The PDK used here is ASAP7 with modified .lib files: the timing, capacitance and power values were changed, while the .lef, .gds and wire RC files are unchanged. All results below are for the modified .lib, and differ from what the original PDK gives.

`src/rtl/toggle_stimulus_gen_pkg.sv`:
```
// Shared state encoding, default parameters and a width helper for toggle_stimulus_gen.
package toggle_gen_pkg;

  localparam int DEF_CHANNELS = 4;
  localparam int DEF_PERIOD_W = 8;
  localparam int DEF_RUN_W    = 16;

  typedef enum logic [1:0] {
    IDLE = 2'd0,
    RUN  = 2'd1,
    DONE = 2'd2
  } state_e;

  // Channel index width, never narrower than one bit so a single-channel build still has a port.
  function automatic int chan_idx_w(input int n);
    return (n > 1) ? $clog2(n) : 1;
  endfunction

endpackage

```
`src/rtl/toggle_stimulus_gen_if.sv`:
```
// Config write channel of toggle_stimulus_gen: valid/ready handshake carrying channel, half-period and initial level.
interface toggle_stimulus_gen_if
  import toggle_gen_pkg::*;
#(
  parameter int CHANNELS = DEF_CHANNELS,
  parameter int PERIOD_W = DEF_PERIOD_W
);
  localparam int CHAN_W = chan_idx_w(CHANNELS);

  logic                cfg_valid;
  logic                cfg_ready;
  logic [CHAN_W-1:0]   cfg_chan;
  logic [PERIOD_W-1:0] cfg_half;
  logic                cfg_init;

  modport master (output cfg_valid, cfg_chan, cfg_half, cfg_init, input cfg_ready);
  modport slave  (input cfg_valid, cfg_chan, cfg_half, cfg_init, output cfg_ready);

endinterface

```
`src/rtl/toggle_stimulus_gen_chan.sv`:
```
// One generator channel: half-period counter, registered output level and a one-cycle toggle pulse.
module toggle_gen_chan #(
  parameter int PERIOD_W = 8
) (
  input  logic                clk,
  input  logic                rst_n,
  input  logic                load,
  input  logic                tick,
  input  logic [PERIOD_W-1:0] half,
  input  logic                init,
  output logic                level,
  output logic                toggled
);
  logic [PERIOD_W-1:0] cnt_q, cnt_d;
  logic                level_q, level_d;
  logic                toggled_q, toggled_d;

  // A zero half-period keeps the channel parked at its initial level.
  always_comb begin
    cnt_d     = cnt_q;
    level_d   = level_q;
    toggled_d = 1'b0;
    if (load) begin
      cnt_d   = '0;
      level_d = init;
    end else if (tick && (half != '0)) begin
      if (cnt_q == half - 1'b1) begin
        cnt_d     = '0;
        level_d   = ~level_q;
        toggled_d = 1'b1;
      end else begin
        cnt_d = cnt_q + 1'b1;
      end
    end
  end

  always_ff @(posedge clk or negedge rst_n) begin
    if (!rst_n) begin
      cnt_q     <= '0;
      level_q   <= 1'b0;
      toggled_q <= 1'b0;
    end else begin
      cnt_q     <= cnt_d;
      level_q   <= level_d;
      toggled_q <= toggled_d;
    end
  end

  assign level   = level_q;
  assign toggled = toggled_q;

endmodule

```
`src/rtl/toggle_stimulus_gen.sv`:
```
// Multi-channel square-wave generator: run FSM, per-channel config registers and optional run limit.
// Define TOGGLE_GEN_RUN_LIMIT_EN to enable run_len, the run counter and the DONE state.
module toggle_stimulus_gen
  import toggle_gen_pkg::*;
#(
  parameter int CHANNELS = DEF_CHANNELS,
  parameter int PERIOD_W = DEF_PERIOD_W,
  parameter int RUN_W    = DEF_RUN_W
) (
  input  logic                  clk,
  input  logic                  rst_n,
  toggle_stimulus_gen_if.slave  cfg,
  input  logic                  start,
  input  logic                  stop,
  input  logic [RUN_W-1:0]      run_len,
  output logic                  busy,
  output logic                  done,
  output logic [CHANNELS-1:0]   chan_out,
  output logic [CHANNELS-1:0]   chan_edge
);
  state_e                            state_q, state_d;
  logic [CHANNELS-1:0][PERIOD_W-1:0] half_q, half_d;
  logic [CHANNELS-1:0]               init_q, init_d;
  logic                              cfg_hs;
  logic                              load;
  logic                              tick;

  assign cfg.cfg_ready = (state_q == IDLE) || (state_q == DONE);
  assign cfg_hs        = cfg.cfg_valid && cfg.cfg_ready;
  assign busy          = (state_q == RUN);

`ifdef TOGGLE_GEN_RUN_LIMIT_EN
  logic [RUN_W-1:0] run_cnt_q, run_cnt_d, run_len_q, run_len_d, run_cnt_inc;
  logic             limit_hit;

  assign run_cnt_inc = run_cnt_q + 1'b1;
  assign limit_hit   = (run_len_q != '0) && (run_cnt_inc == run_len_q);
  assign done        = (state_q == DONE);
`else
  logic unused_run_len;

  assign unused_run_len = ^run_len;
  assign done           = 1'b0;
`endif

  // Writes to a channel index beyond the last channel complete the handshake but change nothing.
  always_comb begin
    half_d = half_q;
    init_d = init_q;
    if (cfg_hs && (int'(cfg.cfg_chan) < CHANNELS)) begin
      half_d[cfg.cfg_chan] = cfg.cfg_half;
      init_d[cfg.cfg_chan] = cfg.cfg_init;
    end
  end

  always_comb begin
    state_d = state_q;
    load    = 1'b0;
    tick    = 1'b0;
`ifdef TOGGLE_GEN_RUN_LIMIT_EN
    run_cnt_d = run_cnt_q;
    run_len_d = run_len_q;
`endif
    case (state_q)
      IDLE, DONE: begin
        if (stop) begin
          state_d = IDLE;
        end else if (start && !cfg.cfg_valid) begin
          state_d = RUN;
          load    = 1'b1;
`ifdef TOGGLE_GEN_RUN_LIMIT_EN
          run_cnt_d = '0;
          run_len_d = run_len;
`endif
        end
      end
      RUN: begin
        if (stop) begin
          state_d = IDLE;
`ifdef TOGGLE_GEN_RUN_LIMIT_EN
        end else if (limit_hit) begin
          state_d = DONE;
`endif
        end else begin
          tick = 1'b1;
`ifdef TOGGLE_GEN_RUN_LIMIT_EN
          run_cnt_d = run_cnt_inc;
`endif
        end
      end
      default: state_d = IDLE;
    endcase
  end

  always_ff @(posedge clk or negedge rst_n) begin
    if (!rst_n) begin
      state_q <= IDLE;
      half_q  <= '0;
      init_q  <= '0;
`ifdef TOGGLE_GEN_RUN_LIMIT_EN
      run_cnt_q <= '0;
      run_len_q <= '0;
`endif
    end else begin
      state_q <= state_d;
      half_q  <= half_d;
      init_q  <= init_d;
`ifdef TOGGLE_GEN_RUN_LIMIT_EN
      run_cnt_q <= run_cnt_d;
      run_len_q <= run_len_d;
`endif
    end
  end

  for (genvar c = 0; c < CHANNELS; c++) begin : g_chan
    toggle_gen_chan #(
      .PERIOD_W (PERIOD_W)
    ) u_chan (
      .clk     (clk),
      .rst_n   (rst_n),
      .load    (load),
      .tick    (tick),
      .half    (half_q[c]),
      .init    (init_q[c]),
      .level   (chan_out[c]),
      .toggled (chan_edge[c])
    );
  end

endmodule
```
`src/flat_wrapper.sv`:
```
// flat-port wrapper written by rule: the top's interface ports become plain ports
module toggle_stimulus_gen_flat import toggle_gen_pkg::*;
#(
  parameter int CHANNELS = DEF_CHANNELS,
  parameter int PERIOD_W = DEF_PERIOD_W,
  parameter int RUN_W    = DEF_RUN_W
)
  (clk, rst_n, start, stop, run_len, busy, done, chan_out, chan_edge, cfg_cfg_valid, cfg_cfg_chan, cfg_cfg_half, cfg_cfg_init, cfg_cfg_ready);
  toggle_stimulus_gen_if #(.CHANNELS(CHANNELS), .PERIOD_W(PERIOD_W)) cfg_i ();
  input  logic clk;
  input  logic rst_n;
  input  logic start;
  input  logic stop;
  input  logic [RUN_W-1:0] run_len;
  output logic busy;
  output logic done;
  output logic [CHANNELS-1:0] chan_out;
  output logic [CHANNELS-1:0] chan_edge;
  input wire logic [$bits(cfg_i.cfg_valid)-1:0] cfg_cfg_valid;
  input wire logic [$bits(cfg_i.cfg_chan)-1:0] cfg_cfg_chan;
  input wire logic [$bits(cfg_i.cfg_half)-1:0] cfg_cfg_half;
  input wire logic [$bits(cfg_i.cfg_init)-1:0] cfg_cfg_init;
  output wire logic [$bits(cfg_i.cfg_ready)-1:0] cfg_cfg_ready;
  assign cfg_i.cfg_valid = cfg_cfg_valid;
  assign cfg_i.cfg_chan = cfg_cfg_chan;
  assign cfg_i.cfg_half = cfg_cfg_half;
  assign cfg_i.cfg_init = cfg_cfg_init;
  assign cfg_cfg_ready = cfg_i.cfg_ready;
  toggle_stimulus_gen #(.CHANNELS(CHANNELS), .PERIOD_W(PERIOD_W), .RUN_W(RUN_W)) u_core (.clk(clk), .rst_n(rst_n), .cfg(cfg_i), .start(start), .stop(stop), .run_len(run_len), .busy(busy), .done(done), .chan_out(chan_out), .chan_edge(chan_edge));
endmodule
```
`config.mk`:
```
export PLATFORM = asap7
export DESIGN_NAME = toggle_stimulus_gen_flat
export DESIGN_NICKNAME = d
export VERILOG_FILES = /design/src/rtl/toggle_stimulus_gen_pkg.sv /design/src/rtl/toggle_stimulus_gen_if.sv /design/src/rtl/toggle_stimulus_gen_chan.sv /design/src/rtl/toggle_stimulus_gen.sv /design/src/flat_wrapper.sv
export SDC_FILE = /design/constraint.sdc
export NUM_CORES = 1
export LEC_CHECK = 0
export BUFFER_PORTS_ARGS = -buffer_cell BUFx3_ASAP7_75t_R
export CAP_MARGIN = 25
export CORE_MARGIN = 1.5
export CORE_UTILIZATION = 38
export CORNER = WC
export CTS_CLUSTER_SIZE = 20
export DETAILED_ROUTE_END_ITERATION = 16
export PLACE_DENSITY = 0.71
export SETUP_SLACK_MARGIN = 50.0
export SYNTH_ARGS = -nofsm -noshare
export SYNTH_HDL_FRONTEND = slang
export SYNTH_HIERARCHICAL = 1
export SYNTH_MINIMUM_KEEP_SIZE = 0
export SYNTH_SLANG_ARGS = --single-unit
export WC_NLDM_LIB_FILES = /design/modified/asap7sc7p5t_AO_RVT_SS_nldm_211120.lib /design/modified/asap7sc7p5t_INVBUF_RVT_SS_nldm_220122.lib /design/modified/asap7sc7p5t_OA_RVT_SS_nldm_211120.lib /design/modified/asap7sc7p5t_SIMPLE_RVT_SS_nldm_211120.lib /design/modified/asap7sc7p5t_SEQ_RVT_SS_nldm_220123.lib
```
`constraint.sdc`:
```
# times in ps, capacitances in fF
create_clock -name clk -period 317 [get_ports clk]
set_input_delay 63.4 -clock clk [delete_from_list [all_inputs] [get_ports clk]]
set_output_delay 63.4 -clock clk [all_outputs]
set_load 5 [all_outputs]
```
`asap7_excerpts/config.mk`:
```
# Excerpt of asap7/config.mk
# A value set with ?= is a default, which the design's own settings replace.
export DONT_USE_CELLS          = *x1p*_ASAP7* *xp*_ASAP7*
export DONT_USE_CELLS          += SDF* ICG*
export MIN_ROUTING_LAYER       ?= M2
export MIN_CLK_ROUTING_LAYER   ?= M4
export MAX_ROUTING_LAYER       ?= M7
```
`asap7_excerpts/tech.lef`:
```
# Excerpt of asap7/lef/asap7_tech_1x_201209.lef
LAYER M1
  TYPE ROUTING ;
  DIRECTION VERTICAL ;
  PITCH 0.036 ;
  WIDTH 0.018 ;
END M1
LAYER M2
  TYPE ROUTING ;
  DIRECTION HORIZONTAL ;
  WIDTH 0.018 ;
  PITCH 0.045 0.036 ;
END M2
LAYER M3
  TYPE ROUTING ;
  DIRECTION VERTICAL ;
  PITCH 0.036 ;
  WIDTH 0.018 ;
END M3
LAYER M4
  TYPE ROUTING ;
  DIRECTION HORIZONTAL ;
  PITCH 0.048 ;
  WIDTH 0.024 ;
END M4
LAYER M5
  TYPE ROUTING ;
  DIRECTION VERTICAL ;
  PITCH 0.048 ;
  WIDTH 0.024 ;
END M5
LAYER M6
  TYPE ROUTING ;
  DIRECTION HORIZONTAL ;
  PITCH 0.064 ;
  WIDTH 0.032 ;
END M6
LAYER M7
  TYPE ROUTING ;
  DIRECTION VERTICAL ;
  PITCH 0.064 ;
  WIDTH 0.032 ;
  TYPE ROUTING ;
  DIRECTION VERTICAL ;
END M7
# Excerpt of asap7/lef/asap7sc7p5t_28_R_1x_220121a.lef
SITE asap7sc7p5t
  CLASS CORE ;
  SIZE 0.054 BY 0.270 ;
END asap7sc7p5t
```
`asap7_excerpts/setRC.tcl`:
```
# Excerpt of asap7/setRC.tcl
# Resistance in kohm and capacitance in fF, per um of wire. Final timing uses extracted values instead.
set_layer_rc -layer M2 -resistance 4.62311E-02 -capacitance 1.84542E-01
set_layer_rc -layer M3 -resistance 3.63251E-02 -capacitance 1.53955E-01
set_layer_rc -layer M4 -resistance 2.03083E-02 -capacitance 1.89434E-01
set_layer_rc -layer M5 -resistance 1.93005E-02 -capacitance 1.71593E-01
set_layer_rc -layer M6 -resistance 1.18619E-02 -capacitance 1.76146E-01
set_layer_rc -layer M7 -resistance 1.25311E-02 -capacitance 1.47030E-01
set_wire_rc -signal -resistance 3.23151E-02 -capacitance 1.73323E-01
set_wire_rc -clock -resistance 5.13971E-02 -capacitance 1.44549E-01
```
`asap7_excerpts/modified/cells.lib`:
```
/* Modified .lib (not the original ASAP7 values) */
/* An excerpt, not the whole library; the values are the modified ones that the flow read. It holds,
   for a selection of cell families, the type with the most instances after synthesis (run 1). It
   also covers part of the worst setup path after layout (run 1). Delay tables are given for some
   arcs of that path, cut to the rows and columns near its slews and loads. Where several tables fit
   an arc's edges, the slowest sets its delay; tables that set no delay on this path are left out.
   Further tables are examples, with their first few index points only. All files have the units and
   conditions of the first. Everything else is left out. */
/* /design/modified/asap7sc7p5t_AO_RVT_SS_nldm_211120.lib (modified) */
library (asap7sc7p5t_AO_RVT_SS_nldm_211120) {
  delay_model : table_lookup;
  capacitive_load_unit (1,ff);
  leakage_power_unit : "1pW";
  time_unit : "1ps";
  voltage_unit : "1V";
  input_threshold_pct_fall : 50;
  input_threshold_pct_rise : 50;
  nom_voltage : 0.63;
  output_threshold_pct_fall : 50;
  output_threshold_pct_rise : 50;
  slew_lower_threshold_pct_fall : 10;
  slew_lower_threshold_pct_rise : 10;
  slew_upper_threshold_pct_fall : 90;
  slew_upper_threshold_pct_rise : 90;
  lu_table_template (delay_template_7x7_x1) {
    variable_1 : input_net_transition;
    variable_2 : total_output_net_capacitance;
  }
  cell (AO21x1_ASAP7_75t_R) {
    area : 0.08748;
    leakage_power () {
      value : 606.317;
    }
    pin (Y) {
      direction : output;
      function : "(A1 * A2) + (B)";
    }
    pin (A1) {
      direction : input;
      capacitance : 0.545376;
    }
    pin (A2) {
      direction : input;
      capacitance : 0.559947;
    }
    pin (B) {
      direction : input;
      capacitance : 0.560889;
    }
  }
  cell (AO31x2_ASAP7_75t_R) {
    area : 0.23328;
    pin (Y) {
      direction : output;
      function : "(A1 * A2 * A3) + (B)";
      timing () {
        related_pin : "B";
        timing_sense : positive_unate;
        timing_type : combinational;
        when : "(A1 * A2 * !A3)";
        cell_fall (delay_template_7x7_x1) {
          index_1 ("20, 40");
          index_2 ("1.44, 2.88, 5.76");
          values ( \
            "33.5773, 38.2375, 46.1895", \
            "39.8418, 44.4237, 52.3785" \
          );
        }
      }
    }
    pin (A1) {
      direction : input;
      capacitance : 1.08634;
    }
    pin (A2) {
      direction : input;
      capacitance : 1.00934;
    }
    pin (A3) {
      direction : input;
      capacitance : 0.999455;
    }
    pin (B) {
      direction : input;
      capacitance : 0.910773;
    }
  }
}
/* /design/modified/asap7sc7p5t_INVBUF_RVT_SS_nldm_220122.lib (modified) */
library (asap7sc7p5t_INVBUF_RVT_SS_nldm_211120) {
  lu_table_template (delay_template_7x7_x1) {
    variable_1 : input_net_transition;
    variable_2 : total_output_net_capacitance;
  }
  cell (BUFx2_ASAP7_75t_R) {
    area : 0.0729;
    leakage_power () {
      value : 735.501;
    }
    pin (Y) {
      direction : output;
      function : "A";
    }
    pin (A) {
      direction : input;
      capacitance : 0.460915;
    }
  }
  cell (BUFx6f_ASAP7_75t_R) {
    area : 0.1458;
    pin (Y) {
      direction : output;
      function : "A";
      timing () {
        related_pin : "A";
        timing_sense : positive_unate;
        timing_type : combinational;
        cell_rise (delay_template_7x7_x1) {
          index_1 ("10, 20");
          index_2 ("2.88, 5.76, 11.52, 23.04");
          values ( \
            "13.6856, 16.0355, 20.1008, 27.8666", \
            "15.9151, 18.2064, 22.2712, 30.0201" \
          );
        }
      }
    }
    pin (A) {
      direction : input;
      capacitance : 1.01851;
    }
  }
  cell (INVx1_ASAP7_75t_R) {
    area : 0.04374;
    leakage_power () {
      value : 459.653;
    }
    pin (Y) {
      direction : output;
      function : "!A";
    }
    pin (A) {
      direction : input;
      capacitance : 0.410924;
    }
  }
  cell (INVx2_ASAP7_75t_R) {
    area : 0.05832;
    pin (Y) {
      direction : output;
      function : "!A";
      timing () {
        related_pin : "A";
        timing_sense : negative_unate;
        timing_type : combinational;
        cell_fall (delay_template_7x7_x1) {
          index_1 ("20, 40, 80");
          index_2 ("1.44, 2.88, 5.76");
          values ( \
            "9.62844, 12.7649, 18.0965", \
            "12.9863, 17.3528, 23.9477", \
            "17.5306, 23.7355, 32.9129" \
          );
        }
      }
    }
    pin (A) {
      direction : input;
      capacitance : 0.787646;
    }
  }
}
/* /design/modified/asap7sc7p5t_OA_RVT_SS_nldm_211120.lib (modified) */
library (asap7sc7p5t_OA_RVT_SS_nldm_211120) {
  lu_table_template (delay_template_7x7_x1) {
    variable_1 : input_net_transition;
    variable_2 : total_output_net_capacitance;
  }
  cell (OA211x2_ASAP7_75t_R) {
    area : 0.11664;
    pin (Y) {
      direction : output;
      function : "(A1 * B * C) + (A2 * B * C)";
      timing () {
        related_pin : "A2";
        timing_sense : positive_unate;
        timing_type : combinational;
        cell_fall (delay_template_7x7_x1) {
          index_1 ("20, 40");
          index_2 ("1.44, 2.88");
          values ( \
            "47.732, 53.2841", \
            "53.0072, 58.5589" \
          );
        }
      }
    }
    pin (A1) {
      direction : input;
      capacitance : 0.389165;
    }
    pin (A2) {
      direction : input;
      capacitance : 0.414007;
    }
    pin (B) {
      direction : input;
      capacitance : 0.31385;
    }
    pin (C) {
      direction : input;
      capacitance : 0.322634;
    }
  }
  cell (OAI21x1_ASAP7_75t_R) {
    area : 0.11664;
    leakage_power () {
      value : 820.96;
    }
    pin (Y) {
      direction : output;
      function : "(!A1 * !A2) + (!B)";
    }
    pin (A1) {
      direction : input;
      capacitance : 0.884286;
    }
    pin (A2) {
      direction : input;
      capacitance : 0.751956;
    }
    pin (B) {
      direction : input;
      capacitance : 1.0041;
    }
  }
}
/* /design/modified/asap7sc7p5t_SIMPLE_RVT_SS_nldm_211120.lib (modified) */
library (asap7sc7p5t_SIMPLE_RVT_SS_nldm_211120) {
  lu_table_template (delay_template_7x7_x1) {
    variable_1 : input_net_transition;
    variable_2 : total_output_net_capacitance;
  }
  power_lut_template (power_template_7x7_x1) {
    variable_1 : input_transition_time;
    variable_2 : total_output_net_capacitance;
  }
  cell (AND3x1_ASAP7_75t_R) {
    area : 0.08748;
    leakage_power () {
      value : 784.056;
    }
    pin (Y) {
      direction : output;
      function : "(A * B * C)";
      timing () {
        related_pin : "A";
        timing_sense : positive_unate;
        timing_type : combinational;
        cell_rise (delay_template_7x7_x1) {
          index_1 ("5, 10, 20");
          index_2 ("0.72, 1.44");
          values ( \
            "19.0942, 22.5677", \
            "19.8149, 23.2679", \
            "21.467, 24.9302" \
          );
        }
      }
      internal_power () {
        related_pin : "C";
        rise_power (power_template_7x7_x1) {
          index_1 ("5, 10");
          index_2 ("0.72, 1.44, 2.88");
          values ( \
            "0.0702708, 0.0728821, 0.0755671", \
            "0.0685938, 0.071147, 0.0738293" \
          );
        }
      }
    }
    pin (A) {
      direction : input;
      capacitance : 0.576101;
    }
    pin (B) {
      direction : input;
      capacitance : 0.53669;
    }
    pin (C) {
      direction : input;
      capacitance : 0.53586;
    }
  }
  cell (NAND2x1_ASAP7_75t_R) {
    area : 0.08748;
    leakage_power () {
      value : 489.552;
    }
    pin (Y) {
      direction : output;
      function : "(!A) + (!B)";
      timing () {
        related_pin : "A";
        timing_sense : negative_unate;
        timing_type : combinational;
        cell_rise (delay_template_7x7_x1) {
          index_1 ("5, 10");
          index_2 ("0.72, 1.44");
          values ( \
            "12.5298, 16.5029", \
            "13.9062, 17.9133" \
          );
        }
      }
    }
    pin (A) {
      direction : input;
      capacitance : 0.647429;
    }
    pin (B) {
      direction : input;
      capacitance : 0.647111;
    }
  }
  cell (NOR2x1_ASAP7_75t_R) {
    area : 0.08748;
    leakage_power () {
      value : 906.195;
    }
    pin (Y) {
      direction : output;
      function : "(!A * !B)";
      timing () {
        related_pin : "B";
        timing_sense : negative_unate;
        timing_type : combinational;
        cell_rise (delay_template_7x7_x1) {
          index_1 ("10, 20, 40");
          index_2 ("0.72, 1.44");
          values ( \
            "10.9314, 14.7924", \
            "13.3762, 17.2102", \
            "16.5995, 21.7581" \
          );
        }
      }
    }
    pin (A) {
      direction : input;
      capacitance : 0.930803;
    }
    pin (B) {
      direction : input;
      capacitance : 0.946097;
    }
  }
  cell (OR3x1_ASAP7_75t_R) {
    area : 0.08748;
    leakage_power () {
      value : 480.696;
    }
    pin (Y) {
      direction : output;
      function : "(A) + (B) + (C)";
    }
    pin (A) {
      direction : input;
      capacitance : 0.422868;
    }
    pin (B) {
      direction : input;
      capacitance : 0.393395;
    }
    pin (C) {
      direction : input;
      capacitance : 0.393796;
    }
  }
  cell (OR4x1_ASAP7_75t_R) {
    area : 0.10206;
    pin (Y) {
      direction : output;
      function : "(A) + (B) + (C) + (D)";
      timing () {
        related_pin : "D";
        timing_sense : positive_unate;
        timing_type : combinational;
        cell_fall (delay_template_7x7_x1) {
          index_1 ("5, 10, 20");
          index_2 ("2.88, 5.76");
          values ( \
            "43.2539, 53.1094", \
            "43.8476, 53.7145", \
            "44.9096, 54.7745" \
          );
        }
      }
    }
    pin (A) {
      direction : input;
      capacitance : 0.426571;
    }
    pin (B) {
      direction : input;
      capacitance : 0.392608;
    }
    pin (C) {
      direction : input;
      capacitance : 0.389507;
    }
    pin (D) {
      direction : input;
      capacitance : 0.404208;
    }
  }
  cell (TIEHIx1_ASAP7_75t_R) {
    area : 0.04374;
    leakage_power () {
      value : 0.801249;
    }
    pin (H) {
      direction : output;
      function : "1";
    }
  }
  cell (XOR2x2_ASAP7_75t_R) {
    area : 0.16038;
    leakage_power () {
      value : 1382.44;
    }
    pin (Y) {
      direction : output;
      function : "(A * !B) + (!A * B)";
      timing () {
        related_pin : "A";
        timing_sense : positive_unate;
        timing_type : combinational;
        when : "!B";
        cell_rise (delay_template_7x7_x1) {
          index_1 ("5, 10, 20");
          index_2 ("1.44, 2.88");
          values ( \
            "28.509, 33.7784", \
            "29.7661, 35.0243", \
            "31.9316, 37.1896" \
          );
        }
      }
      internal_power () {
        related_pin : "B";
        when : "!A";
        rise_power (power_template_7x7_x1) {
          index_1 ("5, 10");
          index_2 ("1.44, 2.88, 5.76");
          values ( \
            "0.144014, 0.148419, 0.15337", \
            "0.14313, 0.147357, 0.152348" \
          );
        }
      }
    }
    pin (A) {
      direction : input;
      capacitance : 0.626969;
    }
    pin (B) {
      direction : input;
      capacitance : 0.666855;
    }
  }
}
/* /design/modified/asap7sc7p5t_SEQ_RVT_SS_nldm_220123.lib (modified) */
library (asap7sc7p5t_SEQ_RVT_SS_nldm_220123) {
  lu_table_template (delay_template_7x7) {
    variable_1 : input_net_transition;
    variable_2 : total_output_net_capacitance;
  }
  power_lut_template (passive_power_template_7x1) {
    variable_1 : input_transition_time;
  }
  cell (DFFASRHQNx1_ASAP7_75t_R) {
    area : 0.37908;
    leakage_power () {
      value : 2803.07;
    }
    pin (QN) {
      direction : output;
      function : "IQN";
      timing () {
        related_pin : "CLK";
        timing_sense : non_unate;
        timing_type : rising_edge;
        cell_rise (delay_template_7x7) {
          index_1 ("20, 40");
          index_2 ("1.44, 2.88");
          values ( \
            "75.756, 87.2143", \
            "81.6396, 93.0954" \
          );
        }
      }
    }
    pin (CLK) {
      direction : input;
      capacitance : 0.338506;
      internal_power () {
        when : "(!D * !RESETN * !SETN * !QN)";
        rise_power (passive_power_template_7x1) {
          index_1 ("5, 10, 20");
          values ( \
            "0.127361, 0.126418, 0.124924" \
          );
        }
      }
    }
    pin (D) {
      direction : input;
      capacitance : 0.411693;
    }
    pin (RESETN) {
      direction : input;
      capacitance : 0.54914;
    }
    pin (SETN) {
      direction : input;
      capacitance : 0.8006;
    }
    ff (IQN,IQNN) {
      clear : "!SETN";
      clocked_on : "CLK";
      next_state : "!D";
      preset : "!RESETN";
    }
  }
}
```
(results with the modified .lib)
Yosys cells after proc, flatten, opt, wreduce, memory -nomap -nowiden

Cells that the tools add are included.

Register bits: 78
Output and inout port bits: 11
Logic and storage cells: 119

Add/sub/neg operators: 8
Magnitude comparators: 2
Equal/unequal tests: 8
Mux-type cells: 51
Bitwise gates (word level): 4
Reductions and logical operators: 28

Operator list:

| cell                                                              | number |
|---|---|
| two-way mux 8 bit                                                 | 13 |
| adder 8 x 1 -> 8 bit, second input constant                       | 4 |
| bitwise mux 32 bit                                                | 1 |
| == test 8 bit                                                     | 4 |
| nonzero test 8 bit                                                | 4 |
| subtractor 8 x 1 -> 8 bit, second input constant                  | 4 |
| two-way mux 1 bit                                                 | 30 |
| demux 8 bit (select 2 bit)                                        | 1 |
| nonzero test 2 bit                                                | 8 |
| AND reduction 2 bit                                               | 5 |
| logical AND 1 bit                                                 | 7 |
| two-way mux 2 bit                                                 | 3 |
| bitwise mux 4 bit                                                 | 1 |
| NOT 1 bit                                                         | 4 |
| case mux 2 bit (2 select lines)                                   | 1 |
| less-than comparator 2 x 3 -> 1 bit, second input constant        | 1 |
| != test 3 x 2 -> 1 bit, second input constant                     | 1 |
| demux 1 bit (select 2 bit)                                        | 1 |
| == test 2 x 1 -> 1 bit, second input constant                     | 1 |
| == test 2 bit, second input constant                              | 1 |
| greater-or-equal comparator 2 x 1 -> 1 bit, second input constant | 1 |
| zero test 2 bit                                                   | 1 |
| != test 2 bit, second input constant                              | 1 |
| OR reduction 2 bit                                                | 1 |
| 2 further kinds                                                   | 2 |

Depth between registers and ports, before layout

Gate-level depths: netlist (run 1).

Depth in word-level cells: 7
Gate-level depth with buffers: 7
Depth with buffers taken out: 7

Cells and area by module

Netlist (run 1), hierarchy kept.

By module, submodules not included:

| module              | times used | cells an instance | area an instance (um^2) | sequential area each (um^2) |
|---|---|---|---|---|
| toggle_gen_chan     | 4          | 79                | 11.125                  | 3.791 |
| toggle_stimulus_gen | 1          | 172               | 24.684                  | 14.026 |

Worst setup path before layout (run 1)

No wires, ideal clock.

Path kind: register to register
Start point: register u_core.state_q[0]
End point: register u_core.g_chan[0].u_chan.cnt_q[7]
Library setup time: 27.5 ps
Arrival time: 344.1 ps
Data required time: 289.5 ps
Slack: -54.6 ps
Cell stages (with the launch flop): 7
Path buffers: 1
Clock period less this slack: 371.6 ps
Cell sequence: DFFASRHQNx1 > BUFx6f > AND4x1 > OAI21x1 > OR5x1 > XNOR2x2 > AND2x2

Longest elaborated chain between the ends: 4
Elaborated cells on any way between the ends: 9
Classes of those cells: eq/ne (2); mux (3); reduce/logical (4)

RTL lines:

| element                                                        | line                           | source |
|---|---|---|
| from (decl)                                                    | toggle_stimulus_gen.sv:21      | `state_e state_q, state_d;` |
| from (signal assigned)                                         | toggle_stimulus_gen.sv:105     | `state_q <= state_d;` |
| == test 2 bit / zero test 2 bit (equally long branches)        | toggle_stimulus_gen.sv:64      | `case (state_q)` |
| OR reduction 2 bit *                                           | toggle_stimulus_gen.sv:64      |  |
| two-way mux 1 bit *                                            | toggle_stimulus_gen.sv:64      |  |
| via u_core.load                                                | toggle_stimulus_gen.sv:25      | `logic load;` |
| two-way mux 8 bit / nonzero test 2 bit (equally long branches) | -                              |  |
| to (signal assigned)                                           | toggle_stimulus_gen_chan.sv:43 | `cnt_q <= cnt_d;` |
| to (decl)                                                      | toggle_stimulus_gen_chan.sv:14 | `logic [PERIOD_W-1:0] cnt_q, cnt_d;` |

Mark *: on every way through the listed nets, which the timed path passes. The rest lies on a longest branch.
A chain may end at the register's enable or synchronous reset.

Worst setup path after layout (run 1)

Start point: register u_core/half_q[25] (netlist bit)
End point: register u_core.g_chan[3].u_chan.cnt_q[6]

Longest elaborated chain between the ends: 5
Elaborated cells on any way between the ends: 8
Classes of those cells: add/sub (1); eq/ne (1); mux (3); reduce/logical (3)

RTL lines:

| element                   | line                           | source |
|---|---|---|
| from (decl)               | toggle_stimulus_gen.sv:22      | `logic [CHANNELS-1:0][PERIOD_W-1:0] half_q, half_d;` |
| from (signal assigned)    | toggle_stimulus_gen.sv:106     | `half_q <= half_d;` |
| subtractor 8 x 1 -> 8 bit | toggle_stimulus_gen_chan.sv:27 | `if (cnt_q == half - 1'b1) begin` |
| == test 8 bit             | toggle_stimulus_gen_chan.sv:27 |  |
| two-way mux 8 bit         | toggle_stimulus_gen_chan.sv:27 |  |
| two-way mux 8 bit         | toggle_stimulus_gen_chan.sv:26 | `end else if (tick && (half != '0)) begin` |
| two-way mux 8 bit         | toggle_stimulus_gen_chan.sv:23 | `if (load) begin` |
| to (signal assigned)      | toggle_stimulus_gen_chan.sv:43 |  |
| to (decl)                 | toggle_stimulus_gen_chan.sv:14 |  |

Parallel ways exist; a longest one is shown, timed or not. The select of a mux whose other input is x is not followed.

Use of the excerpt's cells after synthesis (run 1)

Cells by type:

| cell                          | number | area of all instances (um^2) |
|---|---|---|
| DFFASRHQNx1                   | 77     | 29.189 |
| INVx1                         | 64     | 2.799 |
| AND3x1                        | 55     | 4.811 |
| AO21x1                        | 36     | 3.149 |
| OR3x1                         | 32     | 2.799 |
| NOR2x1                        | 26     | 2.274 |
| XOR2x2                        | 24     | 3.849 |
| OAI21x1                       | 20     | 2.333 |
| NAND2x1                       | 12     | 1.050 |
| OR4x1                         | 9      | 0.919 |
| BUFx2                         | 6      | 0.437 |
| TIEHIx1                       | 5      | 0.219 |
| AO31x2                        | 4      | 0.933 |
| OA211x2                       | 4      | 0.467 |
| BUFx6f                        | 2      | 0.292 |
| INVx2                         | 1      | 0.058 |
| types not in the excerpt (18) | 111    | 13.603 |
| all cells                     | 488    | 69.182 |

Cell delays on the worst setup path of the routed design (run 1)

Extracted parasitics: loads include the wires, and delays are computed at the effective capacitance, not at the whole load.

Path kind: register to register
Launch clock arrival: 52.1 ps

Arc by arc:

| cell        | timing arc | transitions | input wire delay (ps) | slew at the input (ps) | load capacitance (fF) | arc delay (ps) | arrival at the output (ps) |
|---|---|---|---|---|---|---|---|
| DFFASRHQNx1 | CLK->QN    | rise->rise  | 0.0                   | 20.1                   | 1.61                  | 77.1           | 129.2 |
| INVx2       | A->Y       | rise->fall  | 0.2                   | 37.5                   | 1.57                  | 12.9           | 142.3 |
| OR4x1       | D->Y       | fall->fall  | 0.2                   | 13.1                   | 3.03                  | 44.6           | 187.1 |
| OA211x2     | A2->Y      | fall->fall  | 0.2                   | 27.5                   | 1.08                  | 48.3           | 235.6 |
| AO31x2      | B->Y       | fall->fall  | 0.1                   | 20.1                   | 1.99                  | 35.3           | 271.0 |
| AND5x2      | A->Y       | fall->fall  | 0.3                   | 17.4                   | 2.12                  | 22.2           | 293.4 |
| NOR2x1      | B->Y       | fall->rise  | 0.2                   | 11.9                   | 1.08                  | 13.3           | 306.8 |
| BUFx6f      | A->Y       | rise->rise  | 0.1                   | 18.5                   | 7.50                  | 18.5           | 325.4 |
| AND3x1      | A->Y       | rise->rise  | 1.6                   | 16.2                   | 0.66                  | 20.5           | 347.5 |

Arrival time: 347.6 ps
Data required time: 344.1 ps
Slack: -3.5 ps

(results with the modified .lib)
==> flow_metrics.env, run 1 <==
export IMPL_rows=49
export IMPL_yosysTopAreaCell="DFFASRHQNx1"
export IMPL_period_needed_ps=321
export IMPL_yosys_top_cells_count="DFFASRHQNx1 (77), INVx1 (64), AND3x1 (55), AO21x1 (36), OR3x1 (32)"
export IMPL_remaining_drc_errors=0
export IMPL_cts_root_buf="BUFx4"
export IMPL_seq_area_um2=29.2
export IMPL_rrSetupSlack_ps=-4
export IMPL_vias=5024
export IMPL_fin_nets=711
export IMPL_async_reset_ff_frac=1.00
export IMPL_synthFlopType="DFFASRHQNx1"
export IMPL_grt_start_max_net_pins=78
export IMPL_fin_skew_ps=2.87
export IMPL_postRouteWirelength_um=1340
export IMPL_io_buffers=25
export IMPL_path_buf_inv=2
export IMPL_regToRegStartpoint="u_core/half_q[25]$_DFFE_PN0P_"
export IMPL_syn_area_per_cell_um2=0.142
export IMPL_track_usage=0.0617
export IMPL_worst_path_dominant_cell_family="simple AND/OR/NAND/NOR gates"
export IMPL_core_area_um2=178
export IMPL_cp_slowest_stage_delay_ps=77
export IMPL_antenna_left=0
export IMPL_drv_slew=0
export IMPL_postCtsHoldBufs=0
export IMPL_startpoint_type="flip-flop"
export IMPL_cts_made_buffers=9
export IMPL_diodes=0
export IMPL_dieHeight_um=16.5
export IMPL_grt_pass1_vias=4746
export IMPL_synth_simple_gate_area_frac=0.275
export IMPL_drt_pass1_iterations=3
export IMPL_hp_class="in2reg"
export IMPL_syn_cell_area_um2=69.2
export IMPL_tightest_slew_ps=201
export IMPL_drive_above_1_share=0.375
export IMPL_setup_tns_ps=-25.7
export IMPL_place_congestion=0.523
export IMPL_crit_start="u_core/half_q[25]$_DFFE_PN0P_"
export IMPL_synth_fa_ha_area_frac=0
export IMPL_synth_top_area_share=0.422
export IMPL_power_density_nw_per_um2=7210
export IMPL_clkTransAtPathRegs_ps=20
export IMPL_crit_required_ps=344
export IMPL_yosysWarnings=37
export IMPL_cts_sinks=77
export IMPL_finalHoldViolations=0
export IMPL_p_total_w=0.000636
export IMPL_multi_input_area_um2=37.0
export IMPL_synth_cell_types=34
export IMPL_cts_tree="done"
export IMPL_synth_compound_area_frac=0.126
export IMPL_synth_seq_area_share=0.422
export IMPL_layout_setup_ws_ps=-3.51
export IMPL_synthTopCellsByArea="DFFASRHQNx1 (42%), AND3x1 (7.0%), XOR2x2 (5.6%)"
export IMPL_floorplan_initialDensity=0.389
export IMPL_maxCapViolCount=0
export IMPL_violations="setup timing"
export IMPL_worstPathCellList="INVx2, OR4x1, OA211x2, AO31x2, AND5x2, NOR2x1, BUFx6f, AND3x1"
export IMPL_h_tree_depth=3
export IMPL_fmax_ghz=3.12
export IMPL_final_util=0.496
export IMPL_end_kind="flip-flop"
export IMPL_ys_ff_latch=77
export IMPL_grt_pass1_wl_um=2200
export IMPL_fillCellCount=848
export IMPL_setup_viol=13
export IMPL_area_growth_pct=27.6
export IMPL_rsz0062_at_grt="yes"
export IMPL_fin_crit_sh=1.01
export IMPL_syn_inst=488
export IMPL_clk_path_buf_depth=2
export IMPL_synthXorXnorAreaFrac=0.112
export IMPL_viasPerCell=6.43
export IMPL_vdd_ir_drop_max_mv=2.26
export IMPL_relSlewSlack=0.371
export IMPL_fp_dieArea_um2=272
export IMPL_crit_slowest_cell="DFFASRHQNx1"
export IMPL_dp_hpwl_um=991
export IMPL_critPathKind="reg2reg"
export IMPL_hold_start="stop"
export IMPL_fp_dieW_um=16.5
export IMPL_path_max_fanout=8
export IMPL_synth_most_common_cell="DFFASRHQNx1"
export IMPL_pin_count=43
export IMPL_clkLatencyLatePin_ps=53
export IMPL_grt_ovfl_total=0
export IMPL_power_leakage_nw=472
export IMPL_worstPathArrival_ps=348
export IMPL_first_iter_violations=86
export IMPL_synth_comb_area_leader="simple AND/OR/NAND/NOR gates"
export IMPL_status="finished with violations"
export IMPL_wire_per_inst_um=1.71
cell type report:
type                       count  area share
multi-input combinational    327       0.419
sequential                    77       0.331
timing repair buffer         121       0.124
tie                           78      0.0387
inverter                      65      0.0365
tap                           98      0.0324
clock buffer                  12      0.0160
clock inverter                 3     0.00297
final timing paths:
check	to	cells past startpoint
setup / recovery	u_core/g_chan[3].u_chan/cnt_q[6]$_DFFE_PN0P_	8
hold / removal	u_core/state_q[0]$_DFFE_PN0P_	3
setup reg to reg	u_core/g_chan[3].u_chan/cnt_q[6]$_DFFE_PN0P_	8
hold reg to reg	u_core/init_q[0]$_DFFE_PN0P_	2
max in group asynchronous	u_core/g_chan[1].u_chan/cnt_q[1]$_DFFE_PN0P_	1
min in group asynchronous	u_core/g_chan[0].u_chan/cnt_q[0]$_DFFE_PN0P_	1
repair_timing:
| action | in CTS | in global routing |
|---|---|---|
| endpoints found under the setup margin | 41 | 41 |
| endpoints found under the hold margin | 0 | 0 |
| gates resized for setup | 21 | 6 |
| pin swaps | 48 | 36 |
| setup buffers | 18 | 6 |
cells by family (layout without fill, tap and decap cells):
family | Yosys count | count (layout)
DFF | 77 | 77
other | 6 | 78
buffers and inverters | 78 | 201
xor gates and xnor gates | 48 | 48
AOI/OAI and AO/OA | 77 | 77
and+or+nand+nor | 202 | 202
metrics by stage:
step	cell area [um^2]	instances	setup slack (ps)	hold slack [ps]
2_1_floorplan	73.3	560	-21.1	39.4
3_3_place_gp	83.5	742	0.947	83.8
3_5_place_dp	83.5	742	-2.60	86.4
4_1_cts	87.6	775	-4.18	27.3
5_1_grt	88.3	781	-12.0	26.5
6_report	88.3	781	-3.51	30.3
placed cells by master, fill, tap and decap left out, types with 5 or more instances in the layout:
cell type | Yosys | layout
OR3x1 | 32 | 32
XOR2x2 | 24 | 24
XNOR2x2 | 20 | 20
NAND2x1 | 12 | 12
OR4x1 | 9 | 9
TIEHIx1 | 5 | 77
OR5x1 | 8 | 8
OR2x2 | 8 | 8
NOR2x1 | 26 | 25
BUFx4 | 0 | 9
BUFx6f | 2 | 7
INVx2 | 1 | 23
AND2x4 | 1 | 13
AND4x1 | 23 | 22
AO21x1 | 36 | 36
DFFASRHQNx1 | 77 | 77
INVx1 | 64 | 41
AND3x1 | 55 | 55
BUFx3 | 3 | 115
OAI21x1 | 20 | 20
AND2x2 | 17 | 5
AO21x2 | 5 | 5
flip-flops by register name, indices dropped and copies added (netlist names):
register / cells
u_core/g_chan.u_chan/cnt_q: 32
u_core/half_q: 32
u_core/g_chan.u_chan/level: 4
u_core/g_chan.u_chan/toggled: 4
u_core/init_q: 4
u_core/state_q: 1
worst register-to-register path, stage by stage (launching register included):
cell         delay [ps]
DFFASRHQNx1          77
INVx2                13
OR4x1                45
OA211x2              49
AO31x2               35
AND5x2               22
NOR2x1               13
BUFx6f               19
AND3x1               22
power by group:
group	internal (W)	total, W	switching [W]
Combinational	0.000182	0.000350	0.000167
Clock	0.0000491	0.000117	0.0000682
Sequential	0.000141	0.000170	0.0000288
Total	0.000372	0.000636	0.000264
metal layers:
layer  wire length (um)  track usage  vias to the layer above
M4                  125       0.0177                       22
M3                  676        0.125                      242
M6                    0            0                        0
M7                    0            0                        -
M5                   22       0.0160                        0
M1                    -            -                     1960
M2                  513        0.142                     2800
(Power assumes the default switching activity.)
==> run 2, diff against run 1 <==
Settings changed: ABC_AREA set to 1, PLACE_DENSITY 0.71 to 0.7.
(results with the modified .lib)
==> flow_metrics.env, run 2 <==
export IMPL_multi_input_area_um2=64.2
export IMPL_hp_class="in2async"
export IMPL_remaining_drc_errors=0
export IMPL_h_tree_depth=3
export IMPL_whs_ps=12.3
export IMPL_drv_slew=0
export IMPL_crit_required_ps=345
export IMPL_floorplan_initialDensity=0.391
export IMPL_end_kind="flip-flop"
export IMPL_reg_top3="u_core/g_chan.u_chan/cnt_q x32, u_core/half_q x32"
export IMPL_io_buffers=25
export IMPL_yosysTopAreaCell="DFFASRHQNx1"
export IMPL_ys_ff_latch=77
export IMPL_vias=6467
export IMPL_wire_per_inst_um=1.59
export IMPL_postRouteWirelength_um=1700
export IMPL_seq_area_um2=29.2
export IMPL_diodes=0
export IMPL_synth_top_area_share=0.289
export IMPL_regToRegStartpoint="u_core/half_q[1]$_DFFE_PN0P_"
export IMPL_place_congestion=0.529
export IMPL_grt_start_max_net_pins=43
export IMPL_reg2reg_depth=10
export IMPL_reg2reg_to="u_core/g_chan[0].u_chan/cnt_q[3]$_DFFE_PN0P_"
export IMPL_fp_dieArea_um2=373
export IMPL_p_seq_frac=0.201
export IMPL_drive_above_1_share=0.446
export IMPL_clkLatencyLatePin_ps=53
export IMPL_yosys_top_cells_count="NAND2x1 (100), INVx1 (94), DFFASRHQNx1 (77), OAI21x1 (76), NAND3x1 (58)"
export IMPL_fin_skew_ps=3.50
export IMPL_syn_area_per_cell_um2=0.136
export IMPL_synthFlopType="DFFASRHQNx1"
export IMPL_syn_cell_area_um2=101
export IMPL_setup_viol=0
export IMPL_clkPwrFrac=0.130
export IMPL_fin_crit_sh=0.987
export IMPL_grt_pass1_wl_um=2790
export IMPL_maxCapViolCount=0
export IMPL_postCtsHoldBufs=0
export IMPL_antenna_left=0
export IMPL_track_usage=0.0570
export IMPL_power_internal_w=0.000515
export IMPL_tightest_slew_ps=123
export IMPL_first_iter_violations=87
export IMPL_rsz0062_at_grt="yes"
export IMPL_power_frac_comb=0.670
export IMPL_final_util=0.473
export IMPL_switching_share=0.455
export IMPL_relSlewSlack=0.617
export IMPL_power_leakage_nw=636
export IMPL_period_needed_ps=313
export IMPL_fp_dieW_um=19.3
export IMPL_worstPathArrival_ps=341
export IMPL_clk_path_buf_depth=2
export IMPL_fin_nets=978
export IMPL_dp_hpwl_um=1280
export IMPL_pin_count=43
export IMPL_core_area_um2=259
export IMPL_yosysWarnings=37
export IMPL_rrSetupSlack_ps=4
export IMPL_async_reset_ff_frac=1.00
export IMPL_vdd_ir_drop_max_mv=2.74
export IMPL_cts_made_buffers=9
export IMPL_final_common_cell="BUFx3"
export IMPL_grt_pass1_vias=6070
export IMPL_startpoint_type="flip-flop"
export IMPL_path_max_fanout=6
export IMPL_synth_most_common_cell="NAND2x1"
export IMPL_fmax_ghz=3.19
export IMPL_area_growth_pct=21.1
export IMPL_power_density_nw_per_um2=7730
export IMPL_synth_seq_area_share=0.289
export IMPL_synth_cell_types=31
export IMPL_finalHoldViolations=0
export IMPL_rows=59
export IMPL_viasPerCell=6.05
export IMPL_dieHeight_um=19.3
export IMPL_most_common_layout_cells="BUFx3 (131), DFFASRHQNx1 (77), TIEHIx1 (77)"
export IMPL_status="complete, no violations"
export IMPL_synthTopCellsByArea="DFFASRHQNx1 (29%), NAND3x1 (9.2%), OAI21x1 (8.8%)"
export IMPL_critPathKind="reg2reg"
export IMPL_fillCellCount=1273
export IMPL_switchingPower_w=0.000431
export IMPL_cts_sinks=77
export IMPL_cts_root_buf="BUFx4"
export IMPL_drt_pass1_iterations=4
export IMPL_syn_inst=743
export IMPL_clkTransAtPathRegs_ps=22
export IMPL_grt_ovfl_total=0
export IMPL_cts_tree="done"
run 2: cell count changes after synthesis, moves of 13 or more:
| cell | before | now |
|---|---|---|
| AND2x2 | 17 | 33 |
| NAND3x1 | 0 | 58 |
| AND2x4 | 1 | 16 |
| OAI21x1 | 20 | 76 |
| NAND2x1 | 12 | 100 |
| NAND3x2 | 0 | 13 |
| AND4x1 | 23 | 4 |
| XNOR2x2 | 20 | 0 |
| NAND2x2 | 2 | 51 |
| AO21x1 | 36 | 4 |
| INVx2 | 1 | 23 |
| INVx1 | 64 | 94 |
| AND3x1 | 55 | 26 |
run 2: final cells by class:
cell class / instances / share of cell area
clock buffer: 12 / 0.0116
clock inverter: 4 / 0.00286
inverter: 118 / 0.0514
multi-input combinational: 513 / 0.524
sequential: 77 / 0.238
tap: 118 / 0.0281
tie: 78 / 0.0279
timing repair buffer: 149 / 0.116
run 2: kinds of logic after synthesis:
| family | after synthesis | synth area share |
|---|---|---|
| compound gates | 81 | 0.0921 |
| xor+xnor | 28 | 0.0456 |
| buf+inv | 147 | 0.0952 |
| flops | 77 | 0.289 |
| other cells | 6 | 0.00260 |
| simple gates | 404 | 0.476 |
run 2: timing repair:
action | 4_1_cts | 5_1_grt
resized for setup | 37 | 26
endpoints found under the hold margin | 0 | 0
setup buffers | 35 | 23
pin swaps | 44 | 49
endpoints found under the setup margin | 48 | 53
run 2: per-layer routing:
metal	part of all wire	routed length, um	vias up	track usage
M7	0	0	-	0
M6	0	0	0	0
M5	0.020	34	0	0.0135
M4	0.056	95	29	0.0112
M3	0.51	873	184	0.117
M1	-	-	2630	-
M2	0.41	701	3624	0.135
run 2: power groups by stage:
stage          Clock [W]  Combinational [W]  Sequential (W)
3_3_place_gp           0           0.000562        0.000190
4_1_cts         0.000125           0.000604        0.000190
2_1_floorplan          0           0.000507        0.000189
6_report        0.000123           0.000634        0.000190
5_1_grt         0.000132           0.000669        0.000194
3_5_place_dp           0           0.000567        0.000191
run 2: worst max-delay path, stage by stage, from the launching register on:
cell         delay [ps]
DFFASRHQNx1          83
INVx3                24
NOR2x2               23
NAND2x2              19
NAND2x1              12
NAND2x1              12
NAND2x1              14
AND2x2               21
AND2x4               16
NAND3x2              28
AND4x2               33
run 2: worst max-delay path by stage:
stage	startpoint	end	slack (ps)	depth (start not counted)
floorplan	u_core/state_q[0]$_DFFE_PN0P_	u_core/g_chan[0].u_chan/cnt_q[4]$_DFFE_PN0P_	-14	8
global placement	u_core/half_q[8]$_DFFE_PN0P_	u_core/g_chan[1].u_chan/level$_DFFE_PN0P_	3	11
detailed placement	u_core/half_q[26]$_DFFE_PN0P_	u_core/g_chan[3].u_chan/level$_DFFE_PN0P_	-1	11
CTS	u_core/half_q[2]$_DFFE_PN0P_	u_core/g_chan[0].u_chan/cnt_q[5]$_DFFE_PN0P_	4	12
global route	u_core/half_q[26]$_DFFE_PN0P_	u_core/g_chan[3].u_chan/cnt_q[5]$_DFFE_PN0P_	-6	11
finish	u_core/half_q[1]$_DFFE_PN0P_	u_core/g_chan[0].u_chan/cnt_q[3]$_DFFE_PN0P_	4	10
run 2: through the flow:
step	cell area, um^2	cells	setup TNS, ps	setup slack (ps)	power (W)
after floorplan	105	815	-86.0	-13.6	0.000695
after global placement	112	995	0	3.08	0.000752
after detailed placement	112	995	-1.21	-1.04	0.000758
after CTS	119	1046	0	3.64	0.000919
after global routing	122	1069	-63.5	-6.30	0.000995
final	122	1069	0	4.01	0.000946
==> run 3, diff against run 2 <==
Settings changed: PLACE_DENSITY 0.7 to 0.6.
(results with the modified .lib)
==> flow_metrics.env, run 3 (synthesis results as in run 2) <==
export IMPL_dieHeight_um=19.3
export IMPL_core_area_um2=259
export IMPL_dp_hpwl_um=1300
export IMPL_crit_slowest_cell="DFFASRHQNx1"
export IMPL_wl_m3_um=866
export IMPL_remaining_drc_errors=0
export IMPL_multi_input_area_um2=63.8
export IMPL_fin_area_um2=121
export IMPL_rrSetupSlack_ps=6
export IMPL_fin_nets=962
export IMPL_critPathKind="reg2reg"
export IMPL_seq_area_um2=29.2
export IMPL_clk_path_buf_depth=2
export IMPL_path_max_fanout=4
export IMPL_cts_made_buffers=9
export IMPL_first_iter_violations=102
export IMPL_wl_m2_um=761
export IMPL_fp_dieArea_um2=373
export IMPL_final_common_cell="BUFx3"
export IMPL_maxCapViolCount=0
export IMPL_fillCellCount=1396
export IMPL_tightest_slew_ps=207
export IMPL_hold_start="stop"
export IMPL_regToRegStartpoint="u_core/half_q[27]$_DFFE_PN0P_"
export IMPL_most_common_layout_cells="BUFx3 (121), NAND2x1 (80), DFFASRHQNx1 (77), TIEHIx1 (77), OAI21x1 (76)"
export IMPL_io_buffers=25
export IMPL_clkTransAtPathRegs_ps=22
export IMPL_drive_above_1_share=0.432
export IMPL_rows=59
export IMPL_postCtsHoldBufs=0
export IMPL_h_tree_depth=3
export IMPL_instances_no_fill=1053
export IMPL_cp_slowest_stage_delay_ps=81
export IMPL_crit_required_ps=347
export IMPL_finalHoldViolations=0
export IMPL_placed_area_um2=112
export IMPL_dp_cells=990
export IMPL_cts_sinks=77
export IMPL_diodes=0
export IMPL_clkLatencyLatePin_ps=54
export IMPL_place_congestion=0.531
export IMPL_cts_tree="done"
export IMPL_crit_start="u_core/half_q[27]$_DFFE_PN0P_"
export IMPL_power_leakage_nw=619
export IMPL_grt_pass1_vias=5971
export IMPL_area_growth_pct=19.3
export IMPL_fp_dieW_um=19.3
export IMPL_hp_class="in2reg"
export IMPL_grt_ovfl_total=0
export IMPL_setup_tns_ps=0
export IMPL_end_kind="flip-flop"
export IMPL_worstPathArrival_ps=341
export IMPL_period_needed_ps=311
export IMPL_track_usage=0.0588
export IMPL_fin_skew_ps=3.79
export IMPL_viasPerCell=6.04
export IMPL_whs_ps=32.4
export IMPL_floorplan_initialDensity=0.391
export IMPL_worstPathCellList="INVx3, NOR2x2, AND2x4, NAND3x2, AND2x4, INVx2, NAND2x2, NAND2x2, OR2x2, XOR2x2, AND2x4"
export IMPL_wire_per_inst_um=1.64
export IMPL_grt_pass1_wl_um=2840
export IMPL_path_common_cell="AND2x4"
export IMPL_power_density_nw_per_um2=7720
export IMPL_vias=6359
export IMPL_drv_slew=0
export IMPL_fmax_ghz=3.22
export IMPL_fin_crit_sh=0.980
export IMPL_rsz0062_at_grt="yes"
export IMPL_reg_top3="u_core/g_chan.u_chan/cnt_q x32, u_core/half_q x32"
export IMPL_final_util=0.466
export IMPL_antenna_left=0
export IMPL_drt_pass1_iterations=4
export IMPL_setup_viol=0
export IMPL_wl_m4_um=58
export IMPL_startpoint_type="flip-flop"
export IMPL_vdd_ir_drop_max_mv=2.67
export IMPL_relSlewSlack=0.354
export IMPL_postRouteWirelength_um=1730
export IMPL_grt_start_max_net_pins=78
export IMPL_cts_root_buf="BUFx4"
export IMPL_status="complete, no violations"
export IMPL_pin_count=43
==> run 3: cell types whose count changed in the layout (fill, tap and decap cells not counted), moves of 5 or more <==
cell	change
NAND2x1	+5
BUFx6f	-5
BUFx3	-10
NAND2x2	-5
==> run 3: what timing repair did <==
item,in CTS,in global routing
pin swaps,35,37
setup endpoints to repair,73,74
setup buffers,35,12
resized for setup,39,20
==> run 3: power by group <==
| part | total [W] | internal [W] | switching [W] |
|---|---|---|---|
| registers | 0.000189 | 0.000157 | 0.0000318 |
| logic | 0.000613 | 0.000294 | 0.000319 |
| clock network | 0.000128 | 0.0000529 | 0.0000753 |
| total | 0.000930 | 0.000504 | 0.000426 |
==> run 3: metrics by stage <==
stage,power [W],setup slack (ps)
2_1_floorplan,0.000695,-13.6
3_3_place_gp,0.000754,4.68
3_5_place_dp,0.000758,2.32
4_1_cts,0.000920,7.13
5_1_grt,0.000980,-3.49
6_report,0.000930,6.18
==> run 3: cell type report <==
type	instances	share of cell area
Clock inverter	3	0.00411
Inverter	118	0.0524
Multi-Input combinational cell	513	0.529
Sequential cell	77	0.242
Timing Repair Buffer	133	0.103
Tie cell	78	0.0283
Clock buffer	13	0.0127
Tap cell	118	0.0285
==> run 3: path summary, 6_finish.rpt <==
| kind | endpoint | depth (start not counted) |
|---|---|---|
| max | u_core/g_chan[3].u_chan/cnt_q[4]$_DFFE_PN0P_ | 11 |
| min | u_core/state_q[0]$_DFFE_PN0P_ | 3 |
| max reg2reg | u_core/g_chan[3].u_chan/cnt_q[4]$_DFFE_PN0P_ | 11 |
| min reg2reg | u_core/init_q[3]$_DFFE_PN0P_ | 3 |
| max in group asynchronous | u_core/g_chan[1].u_chan/cnt_q[5]$_DFFE_PN0P_ | 1 |
| min in group asynchronous | u_core/g_chan[2].u_chan/level$_DFFE_PN0P_ | 1 |
==> run 3: critical path: cells and delay by family (launching register included) <==
family | cells | cell delay, ps
flops | 1 | 81
xor+xnor | 1 | 42
buf+inv | 2 | 29
simple gates | 8 | 133
==> run 3: routing by layer <==
metal,part of all wire,vias to the layer above,global-route usage
M7,0,-,0
M1,-,2595,-
M6,0,0,0
M2,0.44,3624,0.142
M3,0.50,114,0.117
M4,0.034,26,0.00979
M5,0.022,0,0.0168
